## config.mk

```make
export PLATFORM = ihp-sg13g2
export DESIGN_NAME = pc_trap_ctrl
export DESIGN_NICKNAME = d
export VERILOG_FILES = /design/src/rtl/pc_trap_ctrl_pkg.sv /design/src/rtl/trap_csr_file.sv /design/src/rtl/pc_trap_ctrl.sv
export SDC_FILE = /design/constraint.sdc
export NUM_CORES = 1
export LEC_CHECK = 0
export ABC_AREA = 1
export ABC_CLOCK_PERIOD_IN_PS = 1200
export BUFFER_PORTS_ARGS = -buffer_cell sg13g2_buf_2
export CAP_MARGIN = 20
export CORE_MARGIN = 20
export CORE_UTILIZATION = 30
export DETAILED_ROUTE_END_ITERATION = 7
export SYNTH_ARGS = -nofsm -noshare
export SYNTH_HDL_FRONTEND = slang
export SYNTH_HIERARCHICAL = 1
export SYNTH_SLANG_ARGS = --single-unit
```

## constraint.sdc

```tcl
create_clock -name clk_i -period 1.2 [get_ports clk_i]
set_input_delay 0.06 -clock clk_i [delete_from_list [all_inputs] [get_ports clk_i]]
set_output_delay 0.06 -clock clk_i [all_outputs]
set_load 0.02 [all_outputs]
```

## src/rtl/pc_trap_ctrl_pkg.sv

```systemverilog
// Shared definitions for the next-PC / machine-mode trap unit.
// Holds the PC mux select codes, CSR addresses, mcause codes, mstatus bit
// positions and the control FSM state type.
package pc_trap_ctrl_pkg;

  // PC multiplexer select codes (3'b010 is reserved and never driven)
  localparam logic [2:0] PC_SEL_PC4    = 3'b000;
  localparam logic [2:0] PC_SEL_BRANCH = 3'b001;
  localparam logic [2:0] PC_SEL_JAL    = 3'b011;
  localparam logic [2:0] PC_SEL_JALR   = 3'b100;
  localparam logic [2:0] PC_SEL_EXC    = 3'b101;
  localparam logic [2:0] PC_SEL_MRET   = 3'b111;

  // CSR addresses
  localparam logic [11:0] CSR_MSTATUS = 12'h300;
  localparam logic [11:0] CSR_MIE     = 12'h304;
  localparam logic [11:0] CSR_MTVEC   = 12'h305;
  localparam logic [11:0] CSR_MEPC    = 12'h341;
  localparam logic [11:0] CSR_MCAUSE  = 12'h342;
  localparam logic [11:0] CSR_MIP     = 12'h344;

  // mcause codes
  localparam logic [31:0] MCAUSE_MISALIGNED = 32'd0;
  localparam logic [31:0] MCAUSE_ILLEGAL    = 32'd2;
  localparam logic [31:0] MCAUSE_ECALL      = 32'd11;
  localparam logic [31:0] MCAUSE_EXT_IRQ    = 32'h8000_000B;

  // mstatus / mie / mip bit positions
  localparam int unsigned MSTATUS_MIE_BIT  = 3;
  localparam int unsigned MSTATUS_MPIE_BIT = 7;
  localparam int unsigned MEIE_BIT         = 11;

  typedef enum logic [0:0] {
    StRun,
    StFlush
  } state_e;

endpackage

```

## src/rtl/trap_csr_file.sv

```systemverilog
// Machine-mode trap CSRs: mstatus (MIE/MPIE), mie (MEIE), mip, mtvec, mepc, mcause.
// Ports:
//   clk_i, rst_ni      clock, synchronous active-low reset
//   trap_i             trap entry this cycle (save pc/cause, stack MIE)
//   trap_pc_i          pc saved into mepc on trap
//   trap_cause_i       value loaded into mcause on trap
//   mret_i             MRET this cycle (unstack MIE)
//   csr_we_i           software CSR write, already gated against trap/MRET/flush
//   csr_addr_i         CSR address for read and write
//   csr_wdata_i        CSR write data
//   irq_ext_i          external interrupt level, reflected in mip
//   csr_rdata_o        combinational CSR read data
//   mstatus_mie_o      global interrupt enable
//   mie_meie_o         external interrupt enable
//   trap_target_o      word-aligned mtvec
//   ret_target_o       word-aligned mepc
module trap_csr_file
  import pc_trap_ctrl_pkg::*;
#(
  parameter logic [31:0] RESET_MTVEC = 32'h0000_0100
) (
  input  logic        clk_i,
  input  logic        rst_ni,
  input  logic        trap_i,
  input  logic [31:0] trap_pc_i,
  input  logic [31:0] trap_cause_i,
  input  logic        mret_i,
  input  logic        csr_we_i,
  input  logic [11:0] csr_addr_i,
  input  logic [31:0] csr_wdata_i,
  input  logic        irq_ext_i,
  output logic [31:0] csr_rdata_o,
  output logic        mstatus_mie_o,
  output logic        mie_meie_o,
  output logic [31:0] trap_target_o,
  output logic [31:0] ret_target_o
);

  logic        mie_q, mie_d;
  logic        mpie_q, mpie_d;
  logic        meie_q, meie_d;
  logic [31:0] mtvec_q, mtvec_d;
  logic [31:0] mepc_q, mepc_d;
  logic [31:0] mcause_q, mcause_d;

  // Trap and MRET take precedence; a coincident software write is dropped.
  always_comb begin
    mie_d    = mie_q;
    mpie_d   = mpie_q;
    meie_d   = meie_q;
    mtvec_d  = mtvec_q;
    mepc_d   = mepc_q;
    mcause_d = mcause_q;
    if (trap_i) begin
      mepc_d   = trap_pc_i;
      mcause_d = trap_cause_i;
      mpie_d   = mie_q;
      mie_d    = 1'b0;
    end else if (mret_i) begin
      mie_d  = mpie_q;
      mpie_d = 1'b1;
    end else if (csr_we_i) begin
      case (csr_addr_i)
        CSR_MSTATUS: begin
          mie_d  = csr_wdata_i[MSTATUS_MIE_BIT];
          mpie_d = csr_wdata_i[MSTATUS_MPIE_BIT];
        end
        CSR_MIE:    meie_d   = csr_wdata_i[MEIE_BIT];
        CSR_MTVEC:  mtvec_d  = csr_wdata_i;
        CSR_MEPC:   mepc_d   = {csr_wdata_i[31:2], 2'b00};
        CSR_MCAUSE: mcause_d = csr_wdata_i;
        default: ;
      endcase
    end
  end

  always_ff @(posedge clk_i) begin
    if (!rst_ni) begin
      mie_q    <= 1'b0;
      mpie_q   <= 1'b0;
      meie_q   <= 1'b0;
      mtvec_q  <= RESET_MTVEC;
      mepc_q   <= 32'd0;
      mcause_q <= 32'd0;
    end else begin
      mie_q    <= mie_d;
      mpie_q   <= mpie_d;
      meie_q   <= meie_d;
      mtvec_q  <= mtvec_d;
      mepc_q   <= mepc_d;
      mcause_q <= mcause_d;
    end
  end

  always_comb begin
    csr_rdata_o = 32'd0;
    case (csr_addr_i)
      CSR_MSTATUS: begin
        csr_rdata_o[MSTATUS_MIE_BIT]  = mie_q;
        csr_rdata_o[MSTATUS_MPIE_BIT] = mpie_q;
      end
      CSR_MIE:    csr_rdata_o[MEIE_BIT] = meie_q;
      CSR_MTVEC:  csr_rdata_o = mtvec_q;
      CSR_MEPC:   csr_rdata_o = mepc_q;
      CSR_MCAUSE: csr_rdata_o = mcause_q;
      CSR_MIP:    csr_rdata_o[MEIE_BIT] = irq_ext_i;
      default: ;
    endcase
  end

  assign mstatus_mie_o = mie_q;
  assign mie_meie_o    = meie_q;
  assign trap_target_o = {mtvec_q[31:2], 2'b00};
  assign ret_target_o  = {mepc_q[31:2], 2'b00};

endmodule

```

## src/rtl/pc_trap_ctrl.sv

```systemverilog
// Next-PC select and machine-mode trap sequencing for the RV32 core.
// Ports:
//   clk_i, rst_ni            clock, synchronous active-low reset
//   instr_valid_i, pc_cur_i  retiring instruction and its PC
//   branch_taken_i, is_jal_i, is_jalr_i, is_mret_i   control-flow events
//   exc_misaligned_i, exc_illegal_i, exc_ecall_i     synchronous exceptions
//   irq_ext_i                level-sensitive external interrupt
//   csr_we_i, csr_addr_i, csr_wdata_i, csr_rdata_o   CSR access port
//   Control_PC_Mux_o         PC mux select
//   PC_Exception_o           trap target
//   MRET_o                   MRET return target
//   flush_o                  one-cycle kill of the younger instruction
module pc_trap_ctrl
  import pc_trap_ctrl_pkg::*;
#(
  parameter logic [31:0] RESET_MTVEC = 32'h0000_0100
) (
  input  logic        clk_i,
  input  logic        rst_ni,
  input  logic        instr_valid_i,
  input  logic [31:0] pc_cur_i,
  input  logic        branch_taken_i,
  input  logic        is_jal_i,
  input  logic        is_jalr_i,
  input  logic        is_mret_i,
  input  logic        exc_misaligned_i,
  input  logic        exc_illegal_i,
  input  logic        exc_ecall_i,
  input  logic        irq_ext_i,
  input  logic        csr_we_i,
  input  logic [11:0] csr_addr_i,
  input  logic [31:0] csr_wdata_i,
  output logic [31:0] csr_rdata_o,
  output logic [2:0]  Control_PC_Mux_o,
  output logic [31:0] PC_Exception_o,
  output logic [31:0] MRET_o,
  output logic        flush_o
);

  state_e      state_q;
  logic        flush_q;
  logic        run;
  logic        exc_any;
  logic        irq_take;
  logic        trap;
  logic        mret_take;
  logic        csr_we_eff;
  logic [31:0] trap_cause;
  logic        mstatus_mie;
  logic        mie_meie;

  always_comb begin
    run       = (state_q == StRun);
    exc_any   = instr_valid_i & (exc_misaligned_i | exc_illegal_i | exc_ecall_i);
    // Interrupts are sampled even without a valid instruction.
    irq_take  = irq_ext_i & mstatus_mie & mie_meie;
    trap      = run & (exc_any | irq_take);
    mret_take = run & instr_valid_i & is_mret_i & ~exc_any & ~irq_take;
    csr_we_eff = run & csr_we_i & ~trap & ~mret_take;

    if (instr_valid_i && exc_misaligned_i) begin
      trap_cause = MCAUSE_MISALIGNED;
    end else if (instr_valid_i && exc_illegal_i) begin
      trap_cause = MCAUSE_ILLEGAL;
    end else if (instr_valid_i && exc_ecall_i) begin
      trap_cause = MCAUSE_ECALL;
    end else begin
      trap_cause = MCAUSE_EXT_IRQ;
    end

    Control_PC_Mux_o = PC_SEL_PC4;
    if (run) begin
      if (exc_any || irq_take) begin
        Control_PC_Mux_o = PC_SEL_EXC;
      end else if (instr_valid_i) begin
        if (is_mret_i) begin
          Control_PC_Mux_o = PC_SEL_MRET;
        end else if (is_jalr_i) begin
          Control_PC_Mux_o = PC_SEL_JALR;
        end else if (is_jal_i) begin
          Control_PC_Mux_o = PC_SEL_JAL;
        end else if (branch_taken_i) begin
          Control_PC_Mux_o = PC_SEL_BRANCH;
        end
      end
    end
  end

  always_ff @(posedge clk_i) begin
    if (!rst_ni) begin
      state_q <= StRun;
      flush_q <= 1'b0;
    end else begin
      case (state_q)
        StRun: begin
          if (trap || mret_take) begin
            state_q <= StFlush;
            flush_q <= 1'b1;
          end
        end
        StFlush: begin
          state_q <= StRun;
          flush_q <= 1'b0;
        end
        default: begin
          state_q <= StRun;
          flush_q <= 1'b0;
        end
      endcase
    end
  end

  assign flush_o = flush_q;

  trap_csr_file #(
    .RESET_MTVEC(RESET_MTVEC)
  ) u_csr (
    .clk_i        (clk_i),
    .rst_ni       (rst_ni),
    .trap_i       (trap),
    .trap_pc_i    (pc_cur_i),
    .trap_cause_i (trap_cause),
    .mret_i       (mret_take),
    .csr_we_i     (csr_we_eff),
    .csr_addr_i   (csr_addr_i),
    .csr_wdata_i  (csr_wdata_i),
    .irq_ext_i    (irq_ext_i),
    .csr_rdata_o  (csr_rdata_o),
    .mstatus_mie_o(mstatus_mie),
    .mie_meie_o   (mie_meie),
    .trap_target_o(PC_Exception_o),
    .ret_target_o (MRET_o)
  );

endmodule

```

==> flow_metrics.tcl, run 1 <==
set metrics [dict create \
    status "finished, violations left" \
    violations "max-fanout violations, negative setup slack" \
    routedWlPerCell_um 26.0 \
    nets 1297 \
    crit_fanout 7 \
    synth_top_cell_area_share_pct 42.4 \
    vias 6228 \
    cp_top_family "simple AND/OR/NAND/NOR gates" \
    synth_comb_area_leader "simple AND/OR/NAND/NOR gates" \
    grt_overflow 0 \
    cp_slowest_cell "dfrbpq_2" \
    fin_util_pct 45.0 \
    period_needed_ns 1.34 \
    synthFlopType "dfrbpq_1" \
    clk_latency_ns 0.30 \
    top_layer "Metal4" \
    fillCellCount 2306 \
    cts_tree "done" \
    grt_usage_pct 7.33 \
    drv_cap 0 \
    finalPower_w 0.00943 \
    period_share_pct 112 \
    required_ns 1.38 \
    ys.warnings.count 4 \
    viasPerCell 5.10 \
    yosysTopAreaCell "dfrbpq_1" \
    die_w_um 237 \
    route.metal4.wl_um 684 \
    finalHoldViolations 0 \
    syn_avg_cell_area_um2 14.4 \
    syn_area_mm2 0.0117 \
    fanout_violations 1 \
    crit_chain "inv_2 > nand3_1 > inv_2 > nor4_2 > nand2_2 > inv_2 > nand3_1 > nand2_2 > buf_8 > buf_16 > o21ai_1 > nor2b_1" \
    core.rowCount 51 \
    cp_common_cell "inv_2" \
    hpwl_um 24900 \
    grt_pass1_vias 6589 \
    cts_root_buf "buf_8" \
    setup.worst_path.start_class "flop" \
    n_antenna_cell 0 \
    clk_path_buf_depth 2 \
    max_stage_delay_ns 0.19 \
    cts_sinks 101 \
    syn_inst 813 \
    synth_seq_cells 101 \
    clock_skew_ns 0.00284 \
    drive_gt1_share_pct 37.9 \
    synth_commonest_cells "dfrbpq_1, nor2b_1, buf_1" \
    worst_slack_ns -0.142 \
    setup_violations 97 \
    fin_cells 1222 \
    syn2layout_area_growth_pct 46.3 \
    seq_area_mm2 0.00495 \
    tns_ns -8.70 \
    grt_max_degree 17 \
    h-tree-depth 4 \
    antenna_found_initial 0 \
    drt_iter0_markers 278 \
    ir_drop_mv 11.4 \
    pin_count 188 \
    wl_metal2_um 16600 \
    place.gp.congestion 0.562 \
    drtPass1Iterations 5 \
    crit_path_end_kind "flop" \
    power_density_mw_per_mm2 553 \
    cp_num_buf_inv 5 \
    cts_buffers 17 \
    critical_path_class "reg2reg" \
    drt_wl_total_um 31700 \
    grt_pass1_wl_um 46000 \
    synth_compound_area_share_pct 13.4 \
    final_cell_area_mm2 0.0171 \
    wl_metal3_um 14400 \
    nWellTaps 0 \
    core_area_mm2 0.0379 \
    portBuffers 183 \
    synth_mux_area_share_pct 0.155 \
    dieArea_mm2 0.0563 \
    min_path_type "in2reg" \
    placed_area_mm2 0.0145 \
    path_clk_slew_ns 0.03 \
    dpl.cell_count 1125 \
    synth-xor-area-share_pct 0 \
    critPathArrivalTime_ns 1.52 \
    final_antenna_net_count 0 \
    power_leakage_nw 1430 \
    rsz0062_at_grt "yes" \
    drc 0 \
    yosysMostFrequentCell "dfrbpq_1" \
    drv_slew 0 \
    synth_top_cells_by_area "dfrbpq_1, nor2b_1, nor2_2" \
    synth-seq-area-share_pct 42.4 \
    initial_core_util_pct 30.8 \
    yosysUniqueCellTypes 30 \
    yosys.area_share.simple_pct 29.8 \
    multi_input_area_mm2 0.00534 \
    max_freq_ghz 0.745 \
    tightest_slew_ns 0.241 \
    relSlewSlack_pct 90.4 \
    dieHeight_um 237 \
]
-- final cells by class --
cell class | instances | share of cell area [%]
multi-input cells | 531 | 31.3
clock inverters | 11 | 0.351
inverters | 62 | 2.43
repair buffers | 363 | 26.7
tie cells | 133 | 5.65
clock buffers | 21 | 4.56
flip-flops and latches | 101 | 29.0
-- power by group --
group / switching, W / internal [W]
Sequential: 0.0000960 / 0.00480
Clock: 0.00109 / 0.00206
Combinational: 0.000658 / 0.000729
Total: 0.00184 / 0.00759
-- final timing paths --
kind	startpoint	end	slack (ns)	depth (start not counted)
worst max-delay path	state_q	u_csr/mcause_q[17]	-0.14	12
worst min-delay path	pc_cur_i[11]	u_csr/mepc_q[11]	0.03	5
worst max register to register	state_q	u_csr/mcause_q[17]	-0.14	12
worst min register to register	flush_o	flush_o	0.29	2
-- through the flow --
stage	worst slack, ns	hold WS (ns)
floorplan	-0.00145	0.174
global placement	-0.103	0.249
CTS	-0.0933	0.000536
finish	-0.142	0.0261
global route	-0.261	0.00110
detailed placement	-0.148	0.247
-- worst register-to-register path: cells and delay by family (launching register included) --
kind	cells	stage delay, ns
compound gates	1	0.06
flops	1	0.19
buf+inv	5	0.32
simple gates	6	0.66
-- state kept, by name, summed over array words and instances (netlist names) --
signal and flops:
u_csr/mtvec_q 32, flush_o 1, u_csr/mie_meie_o 1, u_csr/mpie_q 1, u_csr/mstatus_mie_o 1, u_csr/mepc_q 32
state_q 1, u_csr/mcause_q 32
-- cells by family after synthesis --
kind of cell | after synthesis
AOI/OAI and AO/OA | 166
DFF | 101
and+or+nand+nor | 364
muxes | 1
other | 4
buffers and inverters | 177
-- cell usage in the layout, fill, tap and decap left out, types with 2 or more instances in the layout --
master         count
buf_2            205
buf_4              7
a21oi_2            7
inv_4              4
buf_1             70
nand4_1            3
buf_8             34
inv_2              8
nor2b_2           21
buf_16            33
nand2_1           58
nor2_1            31
nor3_1            24
dfrbpq_1         100
a21oi_1           63
nand2_2           19
tiehi            101
nor3_2            41
inv_1             59
nand3_1           15
nor2b_1           66
and2_1             2
dlygate4sd3_1     35
tielo             32
a22oi_1           32
o21ai_1           64
nor2_2            79
-- routing by layer --
metal / up-vias / track usage [%]
Metal1: 3348 / -
Metal5: - / 0
Metal3: 96 / 12.4
Metal4: 0 / 0.218
Metal2: 2784 / 17.2
-- what timing repair did --
action / CTS / global route
setup buffers: 14 / 25
endpoints found under the setup margin: 97 / 124
hold buffers: 35 / 0
hold endpoints to repair: 38 / 0
pin swaps: 6 / 30
resized for setup: 29 / 101
No activity file was read; power rests on OpenSTA's default activity.
==> inputs of run 2 (changes only) <==
--- a/config.mk
+++ b/config.mk
@@ -16,3 +16,4 @@
 export SYNTH_HDL_FRONTEND = slang
 export SYNTH_HIERARCHICAL = 1
 export SYNTH_SLANG_ARGS = --single-unit
+export TNS_END_PERCENT = 30
==> run 2 against run 1 <==
First-iteration DRC count is 3.6% lower. Hold slack better by 0.017 ns. Register-to-register slack better by 0.04 ns. The run still ends with max-fanout violations, negative setup slack unresolved. Critical path depth rose by 2. Setup slack better by 0.037 ns. Die area unchanged. Clock skew grew 0.00080 ns. Sequential power hardly changed. Final cell count down 1.1%. Maximum frequency rose by 2.8%.
==> flow_metrics.tcl, run 2 (same netlist as run 1, synthesis figures left out) <==
set metrics [dict create \
    required_ns 1.37 \
    path_clk_slew_ns 0.03 \
    min_path_type "in2reg" \
    tns_ns -7.58 \
    drv_cap 0 \
    period_share_pct 109 \
    pin_count 188 \
    drt_iter0_markers 268 \
    power_leakage_nw 1460 \
    cts_tree "done" \
    dieHeight_um 237 \
    nets 1283 \
    setup.worst_path.start_class "flop" \
    grt_pass1_wl_um 45900 \
    max_freq_ghz 0.766 \
    tightest_slew_ns 0.224 \
    syn2layout_area_growth_pct 40.2 \
    switchingPower_w 0.00180 \
    top_regs "u_csr/mcause_q x32, u_csr/mepc_q x32, u_csr/mtvec_q x32" \
    fanout_violations 1 \
    clk_latency_ns 0.30 \
    drive_gt1_share_pct 33.4 \
    cp_common_cell "buf_1" \
    ir_drop_mv 11.8 \
    fin_util_pct 43.1 \
    grt_overflow 0 \
    h-tree-depth 4 \
    final_cell_area_mm2 0.0164 \
    clk_path_buf_depth 2 \
    relSlewSlack_pct 91.1 \
    period_needed_ns 1.31 \
    pwr-share-clk_pct 34.0 \
    layout_common_cells "buf_2, tiehi, dfrbpq_1" \
    place.gp.congestion 0.562 \
    grt_pass1_vias 6567 \
    drc 0 \
    final_antenna_net_count 0 \
    drt_wl_total_um 31000 \
    max_stage_delay_ns 0.18 \
    p_comb_share_pct 13.3 \
    antenna_found_initial 0 \
    crit_fanout 2 \
    final_common_cell "buf_2" \
    grt_usage_pct 7.30 \
    portBuffers 183 \
    viasPerCell 5.10 \
    setup_violations 99 \
    clock_skew_ns 0.00365 \
    die_w_um 237 \
    critical_path_class "reg2reg" \
    hpwl_um 24900 \
    core.rowCount 51 \
    n_antenna_cell 0 \
    power_density_mw_per_mm2 567 \
    dieArea_mm2 0.0563 \
    nWellTaps 0 \
    p_int_w 0.00749 \
    drv_slew 0 \
    cts_buffers 17 \
    crit_path_end_kind "flop" \
    core_area_mm2 0.0379 \
    cts_sinks 101 \
    violations "max-fanout violations, negative setup slack" \
    finalHoldViolations 0 \
    status "finished, violations left" \
    p_seq_share_pct 52.7 \
    rsz0062_at_grt "yes" \
    cp_slowest_cell "dfrbpq_2" \
    drtPass1Iterations 4 \
    initial_core_util_pct 30.8 \
    routedWlPerCell_um 25.7 \
    crit_chain "inv_2 > nand3_1 > buf_1 > nor2_1 > inv_1 > nand2_2 > inv_2 > nand3_1 > buf_1 > buf_1 > buf_1 > buf_2 > nand3_1 > a21oi_1" \
    critPathArrivalTime_ns 1.48 \
    worst_slack_ns -0.105 \
    placed_area_mm2 0.0145 \
    switching_share_pct 19.4 \
    vias 6162 \
    cts_root_buf "buf_8" \
    grt_max_degree 17 \
    dp_slack_ns -0.148 \
]
## run 2: changes by cell type in the layout (fill, tap and decap cells not counted), sizes merged
cell and delta:
buf -15, dlygate4sd3 +1
## run 2: worst paths after layout
kind | slack, ns | cells past startpoint | endpoint | startpoint
hold reg to reg | 0.29 | 2 | flush_o | flush_o
setup / recovery | -0.11 | 14 | u_csr/mcause_q[3] | state_q
hold / removal | 0.04 | 5 | u_csr/mepc_q[7] | pc_cur_i[7]
setup reg to reg | -0.11 | 14 | u_csr/mcause_q[3] | state_q
## run 2: per-stage QoR
stage	std cells	total power (W)	hold WS, ns
6_report	1208	0.00929	0.0435
5_1_grt	1208	0.00960	0.0154
4_1_cts	1205	0.00931	0.000536
3_5_place_dp	1125	0.00600	0.247
3_3_place_gp	1125	0.00598	0.249
2_1_floorplan	942	0.00556	0.174
## run 2: power groups by stage
stage	Clock, W	Combinational [W]	Sequential [W]
2_1_floorplan	0	0.000659	0.00490
3_3_place_gp	0	0.00105	0.00493
3_5_place_dp	0	0.00107	0.00493
4_1_cts	0.00322	0.00119	0.00489
5_1_grt	0.00333	0.00136	0.00491
6_report	0.00316	0.00124	0.00489
## run 2: cell type report
| type | instances | area, um^2 |
|---|---|---|
| flip-flops and latches | 101 | 4950 |
| multi-input cells | 531 | 5120 |
| inverters | 62 | 401 |
| clock buffers | 21 | 778 |
| clock inverters | 11 | 59.9 |
| repair buffers | 349 | 4090 |
| fillers | 2360 | 21600 |
| tie cells | 133 | 965 |
## run 2: worst max-delay path, delay by kind of cell, from the launching register on
family / cells / cell delay (ns)
compound gates: 1 / 0.10
buf+inv: 8 / 0.52
flops: 1 / 0.18
simple gates: 5 / 0.39
## run 2: metal layers
layer / part of all wire, % / wire [um] / up-vias / track usage [%]
Metal1: - / - / 3318 / -
Metal2: 51 / 16000 / 2758 / 17.1
Metal3: 46 / 14300 / 86 / 12.4
Metal4: 2.4 / 738 / 0 / 0.218
Metal5: 0 / 0 / - / 0
## run 2: timing repair
item,4_1_cts,5_1_grt
hold endpoints to repair,38,1
setup endpoints to repair,97,124
resized for setup,23,21
setup buffers,13,2
hold buffers,35,1
pin swaps,6,7
